File: config.mk
export PLATFORM = asap7
export DESIGN_NAME = abs_frame_accumulator_flat
export DESIGN_NICKNAME = d
export VERILOG_FILES = /design/src/rtl/abs_frame_accumulator_pkg.sv /design/src/rtl/abs_frame_accumulator_if.sv /design/src/rtl/abs_frame_accumulator_ctr.sv /design/src/rtl/abs_frame_accumulator.sv /design/src/flat_wrapper.sv
export SDC_FILE = /design/constraint.sdc
export NUM_CORES = 1
export LEC_CHECK = 0
export BUFFER_PORTS_ARGS = -buffer_cell BUFx2_ASAP7_75t_R
export CORE_MARGIN = 1.5
export CORE_UTILIZATION = 53
export CORNER = TC
export CTS_CLUSTER_SIZE = 10
export DETAILED_ROUTE_END_ITERATION = 16
export PLACE_DENSITY = 0.87
export SYNTH_ARGS = -nofsm -noshare
export SYNTH_HDL_FRONTEND = slang
export SYNTH_SLANG_ARGS = --single-unit
File: constraint.sdc
# times in ps, capacitances in fF
create_clock -name clk -period 330 [get_ports clk]
set_clock_uncertainty 15 [all_clocks]
set_input_delay 66 -clock clk [delete_from_list [all_inputs] [get_ports clk]]
set_output_delay 66 -clock clk [all_outputs]
set_load 5 [all_outputs]
File: src/rtl/abs_frame_accumulator_pkg.sv
// -----------------------------------------------------------------------------
// abs_frame_pkg
// Shared types and constants for the absolute-value frame accumulator.
//   state_e     : frame FSM state (ACCUM collects samples, HOLD presents a sum)
//   DEFAULT_DW  : magnitude width produced by the upstream abs stage
//   acc_width() : frame-sum width wide enough that FRAME_LEN full-scale
//                 magnitudes can never overflow
// -----------------------------------------------------------------------------
package abs_frame_pkg;

    typedef enum logic {
        ACCUM = 1'b0,
        HOLD  = 1'b1
    } state_e;

    localparam int DEFAULT_DW = 8;

    function automatic int acc_width(input int dw, input int frame_len);
        return dw + $clog2(frame_len);
    endfunction

endpackage

File: src/rtl/abs_frame_accumulator_if.sv
// -----------------------------------------------------------------------------
// abs_frame_accumulator_if
// Sample-in / frame-sum-out bundle for abs_frame_accumulator.
//   in_mag, in_valid, in_ready     : magnitude stream from the abs stage
//   frame_clr                      : synchronous abort of the current frame
//   out_sum, out_valid, out_ready  : frame-sum handshake toward level detect
//   out_peak                       : frame peak, only when ABS_FRAME_PEAK_EN
// Modports: master drives samples and consumes sums, slave is the accumulator.
// ACC_W is derived here so the bus and the block always agree on sum width.
// -----------------------------------------------------------------------------
interface abs_frame_accumulator_if #(
    parameter int DW        = abs_frame_pkg::DEFAULT_DW,
    parameter int FRAME_LEN = 16
);
    localparam int ACC_W = abs_frame_pkg::acc_width(DW, FRAME_LEN);

    logic [DW-1:0]    in_mag;
    logic             in_valid;
    logic             in_ready;
    logic             frame_clr;
    logic [ACC_W-1:0] out_sum;
    logic             out_valid;
    logic             out_ready;
`ifdef ABS_FRAME_PEAK_EN
    logic [DW-1:0]    out_peak;

    modport master (
        output in_mag, in_valid, frame_clr, out_ready,
        input  in_ready, out_sum, out_valid, out_peak
    );

    modport slave (
        input  in_mag, in_valid, frame_clr, out_ready,
        output in_ready, out_sum, out_valid, out_peak
    );
`else
    modport master (
        output in_mag, in_valid, frame_clr, out_ready,
        input  in_ready, out_sum, out_valid
    );

    modport slave (
        input  in_mag, in_valid, frame_clr, out_ready,
        output in_ready, out_sum, out_valid
    );
`endif

endinterface

File: src/rtl/abs_frame_accumulator_ctr.sv
// -----------------------------------------------------------------------------
// abs_frame_ctr
// Counts accepted samples within a frame and flags the final one.
//   clk   : clock
//   rst_n : synchronous active-low reset
//   inc   : a sample was accepted this cycle
//   clr   : abort the frame, count restarts at zero (wins over inc)
//   last  : the next accepted sample completes the frame (cnt == FRAME_LEN-1)
// -----------------------------------------------------------------------------
module abs_frame_ctr #(
    parameter int FRAME_LEN = 16
) (
    input  logic clk,
    input  logic rst_n,
    input  logic inc,
    input  logic clr,
    output logic last
);
    localparam int CW = $clog2(FRAME_LEN);
    localparam logic [CW-1:0] LAST_VAL = CW'(FRAME_LEN - 1);

    logic [CW-1:0] cnt_q;
    logic [CW-1:0] cnt_d;

    assign last = (cnt_q == LAST_VAL);

    always_comb begin
        cnt_d = cnt_q;
        if (clr) begin
            cnt_d = '0;
        end else if (inc) begin
            // Explicit wrap: FRAME_LEN need not be a power of two.
            cnt_d = last ? '0 : cnt_q + CW'(1);
        end
    end

    always_ff @(posedge clk) begin
        if (!rst_n) begin
            cnt_q <= '0;
        end else begin
            cnt_q <= cnt_d;
        end
    end

endmodule

File: src/rtl/abs_frame_accumulator.sv
// -----------------------------------------------------------------------------
// abs_frame_accumulator
// Sums FRAME_LEN unsigned magnitudes from the abs stage and holds the frame
// sum on a valid/ready output until the consumer takes it.
//   clk   : clock, all state changes on the rising edge
//   rst_n : synchronous active-low reset
//   bus   : abs_frame_accumulator_if.slave (samples in, frame sum out)
// Optional: define ABS_FRAME_PEAK_EN to also report the frame maximum on
// bus.out_peak, registered alongside out_sum.
// Timing: last sample accepted at edge k -> out_valid after edge k; in_ready
// returns the edge after the output handshake, leaving one bubble cycle.
// -----------------------------------------------------------------------------
module abs_frame_accumulator
    import abs_frame_pkg::*;
#(
    parameter int DW        = DEFAULT_DW,
    parameter int FRAME_LEN = 16
) (
    input  logic                   clk,
    input  logic                   rst_n,
    abs_frame_accumulator_if.slave bus
);
    localparam int ACC_W = acc_width(DW, FRAME_LEN);

    state_e           state_q,     state_d;
    logic [ACC_W-1:0] acc_q,       acc_d;
    logic [ACC_W-1:0] out_sum_q,   out_sum_d;
    logic             out_valid_q, out_valid_d;
    logic             in_ready_q,  in_ready_d;
`ifdef ABS_FRAME_PEAK_EN
    logic [DW-1:0]    peak_run_q,  peak_run_d;
    logic [DW-1:0]    out_peak_q,  out_peak_d;
`endif

    logic             accept;
    logic             last;
    logic [ACC_W-1:0] mag_ext;

    // in_ready_q is only ever high in ACCUM, so accept implies ACCUM.
    assign accept  = bus.in_valid & in_ready_q;
    assign mag_ext = ACC_W'(bus.in_mag);

    abs_frame_ctr #(
        .FRAME_LEN (FRAME_LEN)
    ) u_ctr (
        .clk   (clk),
        .rst_n (rst_n),
        .inc   (accept & ~bus.frame_clr),
        .clr   (bus.frame_clr),
        .last  (last)
    );

    always_comb begin
        state_d     = state_q;
        acc_d       = acc_q;
        out_sum_d   = out_sum_q;
        out_valid_d = out_valid_q;
        in_ready_d  = in_ready_q;
`ifdef ABS_FRAME_PEAK_EN
        peak_run_d  = peak_run_q;
        out_peak_d  = out_peak_q;
`endif
        if (bus.frame_clr) begin
            // Abort beats accept and out_ready; a sample offered this cycle
            // is swallowed. out_sum keeps its last completed value.
            state_d     = ACCUM;
            acc_d       = '0;
            out_valid_d = 1'b0;
            in_ready_d  = 1'b1;
`ifdef ABS_FRAME_PEAK_EN
            peak_run_d  = '0;
`endif
        end else begin
            case (state_q)
                ACCUM: begin
                    if (accept) begin
                        if (last) begin
                            out_sum_d   = acc_q + mag_ext;
                            acc_d       = '0;
                            state_d     = HOLD;
                            out_valid_d = 1'b1;
                            in_ready_d  = 1'b0;
`ifdef ABS_FRAME_PEAK_EN
                            out_peak_d  = (bus.in_mag > peak_run_q) ? bus.in_mag : peak_run_q;
                            peak_run_d  = '0;
`endif
                        end else begin
                            acc_d = acc_q + mag_ext;
`ifdef ABS_FRAME_PEAK_EN
                            // Strict compare: equal values leave the peak alone.
                            if (bus.in_mag > peak_run_q) begin
                                peak_run_d = bus.in_mag;
                            end
`endif
                        end
                    end
                end
                HOLD: begin
                    if (bus.out_ready) begin
                        state_d     = ACCUM;
                        out_valid_d = 1'b0;
                        in_ready_d  = 1'b1;
                    end
                end
                default: begin
                    state_d     = ACCUM;
                    out_valid_d = 1'b0;
                    in_ready_d  = 1'b1;
                end
            endcase
        end
    end

    always_ff @(posedge clk) begin
        if (!rst_n) begin
            state_q     <= ACCUM;
            acc_q       <= '0;
            out_sum_q   <= '0;
            out_valid_q <= 1'b0;
            in_ready_q  <= 1'b1;
`ifdef ABS_FRAME_PEAK_EN
            peak_run_q  <= '0;
            out_peak_q  <= '0;
`endif
        end else begin
            state_q     <= state_d;
            acc_q       <= acc_d;
            out_sum_q   <= out_sum_d;
            out_valid_q <= out_valid_d;
            in_ready_q  <= in_ready_d;
`ifdef ABS_FRAME_PEAK_EN
            peak_run_q  <= peak_run_d;
            out_peak_q  <= out_peak_d;
`endif
        end
    end

    assign bus.out_sum   = out_sum_q;
    assign bus.out_valid = out_valid_q;
    assign bus.in_ready  = in_ready_q;
`ifdef ABS_FRAME_PEAK_EN
    assign bus.out_peak  = out_peak_q;
`endif

endmodule

File: src/flat_wrapper.sv
// flat-port wrapper written by rule: the top's interface ports become plain ports
module abs_frame_accumulator_flat import abs_frame_pkg::*;
#(
    parameter int DW        = DEFAULT_DW,
    parameter int FRAME_LEN = 16
)
  (clk, rst_n, bus_in_mag, bus_in_valid, bus_frame_clr, bus_out_ready, bus_in_ready, bus_out_sum, bus_out_valid);
  abs_frame_accumulator_if #(.DW(DW), .FRAME_LEN(FRAME_LEN)) bus_i ();
  input  logic clk;
  input  logic rst_n;
  input wire logic [$bits(bus_i.in_mag)-1:0] bus_in_mag;
  input wire logic [$bits(bus_i.in_valid)-1:0] bus_in_valid;
  input wire logic [$bits(bus_i.frame_clr)-1:0] bus_frame_clr;
  input wire logic [$bits(bus_i.out_ready)-1:0] bus_out_ready;
  output wire logic [$bits(bus_i.in_ready)-1:0] bus_in_ready;
  output wire logic [$bits(bus_i.out_sum)-1:0] bus_out_sum;
  output wire logic [$bits(bus_i.out_valid)-1:0] bus_out_valid;
  assign bus_i.in_mag = bus_in_mag;
  assign bus_i.in_valid = bus_in_valid;
  assign bus_i.frame_clr = bus_frame_clr;
  assign bus_i.out_ready = bus_out_ready;
  assign bus_in_ready = bus_i.in_ready;
  assign bus_out_sum = bus_i.out_sum;
  assign bus_out_valid = bus_i.out_valid;
  abs_frame_accumulator #(.DW(DW), .FRAME_LEN(FRAME_LEN)) u_core (.clk(clk), .rst_n(rst_n), .bus(bus_i));
endmodule
==> results.py, run 1 <==
metrics = {
    "final_layout": {
        "syn_to_final_growth_pct": 15.32,
        "regArea_sq_um": 9.040,
        "diodes": 0,
        "utilization_pct": 64.31,
        "drive_gt1_share_pct": 42.41,
        "fin_nets": 303,
        "final_cell_mix": "39 x INVx1, 31 x BUFx2, 31 x DFFHQNx1",
        "fillerInstances": 290,
        "multi_input_area_sq_um": 19.22,
        "final_common_cell": "INVx1",
        "finalInstanceArea_sq_um": 35.44,
    },
    "yosys": {
        "synth_area_sq_um": 30.74,
        "synth_nets": 265,
        "syn_area_per_cell_sq_um": 0.1225,
        "yosysWarnings": 1,
        "yosysUniqueCellTypes": 37,
        "synth_cells": 251,
        "ys_ff_latch": 31,
        "ys_seq_area_share_pct": 29.41,
    },
    "grt": {
        "grt.busiest_layer": "M2",
        "grt_pass1_wl_um": 928,
        "grt_pass1_vias": 2091,
        "overflow": 0,
        "gr-usage-m2_pct": 14.35,
        "grt_util_m3_pct": 12.33,
        "track_usage_pct": 6.314,
        "grt_max_degree": 18,
        "use_m4_pct": 1.947,
    },
    "clock_network": {
        "clk_path_buf_depth": 2,
        "htreeDepth": 2,
        "clk_pin_slew_ps": 32,
        "postCtsSetupBuffers": 0,
        "clock_latency_ps": 53,
        "cts_buffers": 5,
        "clock-sinks": 31,
        "cts_tree": "built",
        "root_buffer": "BUFx2",
    },
    "setup_path": {
        "cp_slowest_stage_delay_ps": 60,
        "cp_cell_sequence": "INVx1 -> AND2x2 -> FAx1 -> INVx1 -> MAJx2 -> BUFx3 -> AOI211x1 -> AO21x1 -> XNOR2x2 -> OA211x2",
        "end_kind": "flop",
        "worstSetupPathType": "flop to flop",
        "crit_arrival_ps": 352,
        "critPathMostFrequentCell": "INVx1",
        "critical_path.top_delay_family": "compound AO/OA/AOI/OAI gates",
        "required_ps": 367,
        "crit_fanout": 3,
        "cp_slowest_cell": "DFFHQNx1",
        "crit_buf_inv": 3,
        "startpoint_type": "flop",
    },
    "route": {
        "wl_m4_um": 53,
        "avgViaCountPerCell": 6.488,
        "wl_m3_um": 261,
        "wl_um": 566,
        "num_vias": 2232,
        "wl_m2_um": 235,
        "wl_per_cell_um": 1.645,
        "drcViolationCount": 0,
        "antenna_left": 0,
        "drt_iter0_drc": 36,
        "first_pass_iters": 2,
    },
    "sta": {
        "worst_pin_slew_ps": 69.60,
        "slew_headroom_pct": 78.25,
        "period_share_pct": 95.44,
        "slew_violations": 0,
        "setup_viol": 0,
        "tns_ps": 0,
        "hold_violations": 0,
        "period_needed_ps": 315.0,
        "fmax_mhz": 3175,
        "rsz0062_at_grt": "false",
    },
    "placed_design": {
        "dpl_cell_area_sq_um": 34.67,
        "port_buffers": 26,
        "post-dp-hpwl_um": 452.1,
        "gp_congestion": 0.5056,
    },
    "die": {
        "start_util_pct": 55.77,
        "die_h_um": 10.62,
        "dieArea_sq_um": 112.7,
        "io_pins": 27,
        "fp-row-count": 27,
        "core_area_sq_um": 55.11,
        "fp.dieW_um": 10.62,
    },
    "status": {
        "outcome": "finished clean",
    },
    "flow_run": {
        "maxCapViolations": 0,
    },
    "hold_path": {
        "hold_path_class": "input port to flop",
    },
    "pwr": {
        "leakage_nw": 32.62,
        "power_density_mw_per_mm2": 6598,
        "peakVddDrop_mv": 1.776,
    },
}
-- worst reg2reg max path, stage delays in order, from the launching register on --
cell	delay, ps
DFFHQNx1	60
INVx1	13
AND2x2	24
FAx1	25
INVx1	16
MAJx2	33
BUFx3	20
AOI211x1	20
AO21x1	23
XNOR2x2	35
OA211x2	30
-- synthesized netlist by cell type --
| library cell | instances | area (sq um) |
|---|---|---|
| AND2x2 | 19 | 1.662 |
| AND2x4 | 1 | 0.1458 |
| AND3x1 | 18 | 1.575 |
| AND4x1 | 2 | 0.2041 |
| AND5x1 | 1 | 0.1166 |
| AO211x2 | 3 | 0.6998 |
| AO21x1 | 16 | 1.400 |
| AO221x1 | 1 | 0.1458 |
| AO221x2 | 2 | 0.3208 |
| AO22x1 | 5 | 0.6561 |
| AO31x2 | 1 | 0.2333 |
| AO32x1 | 6 | 0.6998 |
| AOI211x1 | 2 | 0.3499 |
| AOI21x1 | 4 | 0.4666 |
| AOI22x1 | 1 | 0.1458 |
| BUFx2 | 6 | 0.4374 |
| BUFx6f | 2 | 0.2916 |
| DFFHQNx1 | 31 | 9.040 |
| FAx1 | 1 | 0.2041 |
| INVx1 | 39 | 1.706 |
| INVx2 | 1 | 0.05832 |
| MAJx2 | 1 | 0.1312 |
| NAND2x1 | 22 | 1.925 |
| NOR2x1 | 5 | 0.4374 |
| NOR3x1 | 2 | 0.3208 |
| OA211x2 | 11 | 1.283 |
| OA21x2 | 12 | 1.225 |
| OA222x2 | 1 | 0.1750 |
| OA31x2 | 1 | 0.2187 |
| OAI21x1 | 3 | 0.3499 |
| OR2x2 | 1 | 0.08748 |
| OR3x1 | 8 | 0.6998 |
| OR3x2 | 1 | 0.1021 |
| OR4x1 | 1 | 0.1021 |
| OR4x2 | 2 | 0.2333 |
| XNOR2x2 | 15 | 2.406 |
| XOR2x2 | 3 | 0.4811 |
-- flip-flops by register name, summed over array words and instances (netlist names) --
register / cells
u_core.state_q: 1
u_core.bus.out_valid: 1
u_core.acc_q: 12
u_core.u_ctr.cnt_q: 4
u_core.bus.out_sum: 12
u_core.bus.in_ready: 1
-- final cells by class --
| class | count | area share [%] |
|---|---|---|
| multi-input combinational | 172 | 54.22 |
| inverter | 40 | 4.977 |
| clock inverter | 1 | 0.2057 |
| clock buffer | 7 | 1.933 |
| timing repair buffer | 39 | 8.721 |
| tap | 54 | 4.443 |
| sequential | 31 | 25.50 |
-- metrics by stage --
| step | setup slack [ps] | cells | hold WS, ps | total power, mW |
|---|---|---|---|---|
| floorplan | 11.56 | 251 | 49.29 | 0.1531 |
| global placement | 2.012 | 336 | 51.23 | 0.1624 |
| detailed placement | 0.001249 | 336 | 53.73 | 0.1630 |
| CTS | 11.52 | 344 | 23.68 | 0.2347 |
| global route | 5.065 | 344 | 21.32 | 0.2403 |
| finish | 15.04 | 344 | 24.24 | 0.2339 |
-- timing repair --
action	CTS	global route
endpoints found under the setup margin	0	1
hold buffers	0	0
resized for setup	0	1
-- cells by family (layout without fill, tap and decap cells) --
group / count (synthesis) / count (layout) / share of synthesized area [%]
compound gates: 69 / 69 / 27.23
xor+xnor: 18 / 18 / 9.393
fa+ha+maj: 2 / 2 / 1.091
buf+inv: 48 / 87 / 8.112
flops: 31 / 31 / 29.41
simple gates: 83 / 83 / 24.76
-- layer usage --
layer | share of wire, % | vias up
M7 | 0 | -
M6 | 0 | 0
M5 | 2.8 | 0
M4 | 9.4 | 17
M3 | 46 | 111
M2 | 42 | 1169
M1 | - | 935
-- path summary, 6_finish.rpt --
kind                         from  cells past startpoint  slack [ps]                     to
max               u_core.acc_q[0]                     10          15  u_core.bus.out_sum[6]
min                 bus_out_ready                      3          24         u_core.state_q
max reg2reg       u_core.acc_q[0]                     10          15  u_core.bus.out_sum[6]
min reg2reg  u_core.bus.out_valid                      2          53   u_core.bus.out_valid
-- power by group --
group | total [mW] | switching, mW | internal, mW
logic | 0.0442 | 0.0227 | 0.0215
registers | 0.114 | 0.00178 | 0.112
clock network | 0.0756 | 0.0409 | 0.0347
total | 0.234 | 0.0654 | 0.168
Note: power is estimated with default switching activity, not from simulation.
==> inputs of run 2 (changes only) <==
--- a/config.mk
+++ b/config.mk
@@ -7,11 +7,11 @@
 export LEC_CHECK = 0
 export BUFFER_PORTS_ARGS = -buffer_cell BUFx2_ASAP7_75t_R
 export CORE_MARGIN = 1.5
-export CORE_UTILIZATION = 53
+export CORE_UTILIZATION = 59
 export CORNER = TC
 export CTS_CLUSTER_SIZE = 10
 export DETAILED_ROUTE_END_ITERATION = 16
-export PLACE_DENSITY = 0.87
+export PLACE_DENSITY = 0.91
 export SYNTH_ARGS = -nofsm -noshare
 export SYNTH_HDL_FRONTEND = slang
 export SYNTH_SLANG_ARGS = --single-unit
==> constraint.sdc (replaced) <==
# times in ps, capacitances in fF
create_clock -name clk -period 320 [get_ports clk]
set_clock_uncertainty 15 [all_clocks]
set_input_delay 64 -clock clk [delete_from_list [all_inputs] [get_ports clk]]
set_output_delay 64 -clock clk [all_outputs]
set_load 5 [all_outputs]
==> run 2 against run 1 <==
  * Final cell count fell by 1.2%
  * First-iteration DRC count grew 22%
  * Cell area fell by 0.62%
  * Critical path type unchanged
==> results.py, run 2 (synthesized netlist as in run 1, its figures left out) <==
metrics = {
    "final_layout": {
        "fillerInstances": 281,
        "final_common_cell": "INVx1",
        "drive_gt1_share_pct": 42.01,
        "diodes": 0,
        "syn_to_final_growth_pct": 14.61,
        "fin_nets": 302,
        "final_cell_mix": "39 x INVx1, 31 x BUFx2, 31 x DFFHQNx1",
        "utilization_pct": 69.87,
    },
    "die": {
        "fp.dieW_um": 10.22,
        "io_pins": 27,
        "dieArea_sq_um": 104.4,
        "die_h_um": 10.22,
        "core_area_sq_um": 50.42,
        "start_util_pct": 60.96,
        "fp-row-count": 26,
    },
    "route": {
        "wl_um": 566,
        "first_pass_iters": 2,
        "drcViolationCount": 0,
        "drt_iter0_drc": 44,
        "antenna_left": 0,
        "avgViaCountPerCell": 6.635,
        "wl_per_cell_um": 1.665,
        "num_vias": 2256,
    },
    "sta": {
        "slew_headroom_pct": 78.59,
        "rsz0062_at_grt": "true",
        "slew_violations": 0,
        "hold_violations": 0,
        "worst_pin_slew_ps": 68.52,
        "setup_viol": 0,
        "period_needed_ps": 317.1,
        "fmax_mhz": 3153,
        "period_share_pct": 99.10,
    },
    "setup_path": {
        "required_ps": 353,
        "end_kind": "flop",
        "crit_fanout": 3,
        "startpoint_type": "flop",
        "worstSetupPathType": "flop to flop",
        "crit_arrival_ps": 350,
    },
    "grt": {
        "grt_pass1_vias": 2122,
        "overflow": 0,
        "grt_max_degree": 19,
        "track_usage_pct": 6.885,
        "grt_pass1_wl_um": 923,
    },
    "clock_network": {
        "cts_buffers": 5,
        "htreeDepth": 2,
        "clk_path_buf_depth": 2,
        "clock-sinks": 31,
        "root_buffer": "BUFx2",
        "clock_latency_ps": 50,
        "clk_pin_slew_ps": 29,
        "cts_tree": "built",
    },
    "pwr": {
        "power_density_mw_per_mm2": 6710,
        "total_power_mw": 0.2364,
        "leakage_nw": 32.40,
        "peakVddDrop_mv": 2.219,
    },
    "placed_design": {
        "gp_congestion": 0.5114,
        "port_buffers": 26,
        "post-dp-hpwl_um": 459.9,
    },
    "flow_run": {
        "maxCapViolations": 0,
    },
    "hold_path": {
        "hold_path_class": "input port to flop",
    },
    "status": {
        "outcome": "finished clean",
    },
}
==> run 2: stage by stage <==
stage	hold slack, ps	area [sq um]	worst slack, ps	setup TNS (ps)	instances
finish	25.15	35.23	2.880	0	340
global route	23.59	35.23	-6.372	-7.965	340
CTS	24.09	35.05	2.353	0	338
detailed placement	52.82	34.35	-14.57	-41.47	331
global placement	50.89	34.35	-7.823	-16.17	331
floorplan	49.29	30.73	1.560	0	251
==> run 2: repair_timing <==
action / CTS / global route
hold buffers: 0 / 0
pin swaps: 0 / 3
setup buffers: 0 / 2
resized for setup: 1 / 0
hold endpoints to repair: 0 / 0
setup endpoints to repair: 1 / 4
==> run 2: worst paths after layout <==
path	slack, ps	from	cells past startpoint	endpoint
setup / recovery	3	u_core.acc_q[0]	10	u_core.bus.out_sum[6]
setup reg to reg	3	u_core.acc_q[0]	10	u_core.bus.out_sum[6]
hold / removal	25	bus_out_ready	2	u_core.bus.in_ready
hold reg to reg	52	u_core.bus.out_valid	2	u_core.bus.out_valid
==> run 2: layout make-up <==
class | instances | area (sq um) | area share, %
clock buffer | 7 | 0.6853 | 1.945
inverter | 40 | 1.764 | 5.008
multi-input combinational | 172 | 19.22 | 54.55
sequential | 31 | 9.040 | 25.66
tap | 52 | 1.516 | 4.305
timing repair buffer | 38 | 3.003 | 8.526
==> run 2: critical path, stage by stage (launching register included) <==
cell,delay [ps]
DFFHQNx1,59
INVx1,13
AND2x2,24
FAx1,28
INVx1,16
MAJx2,34
BUFx3,20
AOI211x1,19
AO21x1,22
XNOR2x2,35
OA211x2,30
==> run 2: where the power goes <==
part	internal [mW]	total (mW)	switching, mW
registers	0.116	0.118	0.00187
clock network	0.0346	0.0730	0.0383
logic	0.0223	0.0457	0.0234
==> run 2: metal layers <==
metal  wire length [um]  GRT usage (%)  vias to the layer above
M2                  224          15.36                     1189
M7                    0              0                        -
M4                   49          2.150                       18
M1                    -              -                      932
M5                   17          1.568                        0
M6                    0              0                        0
M3                  273          14.15                      117
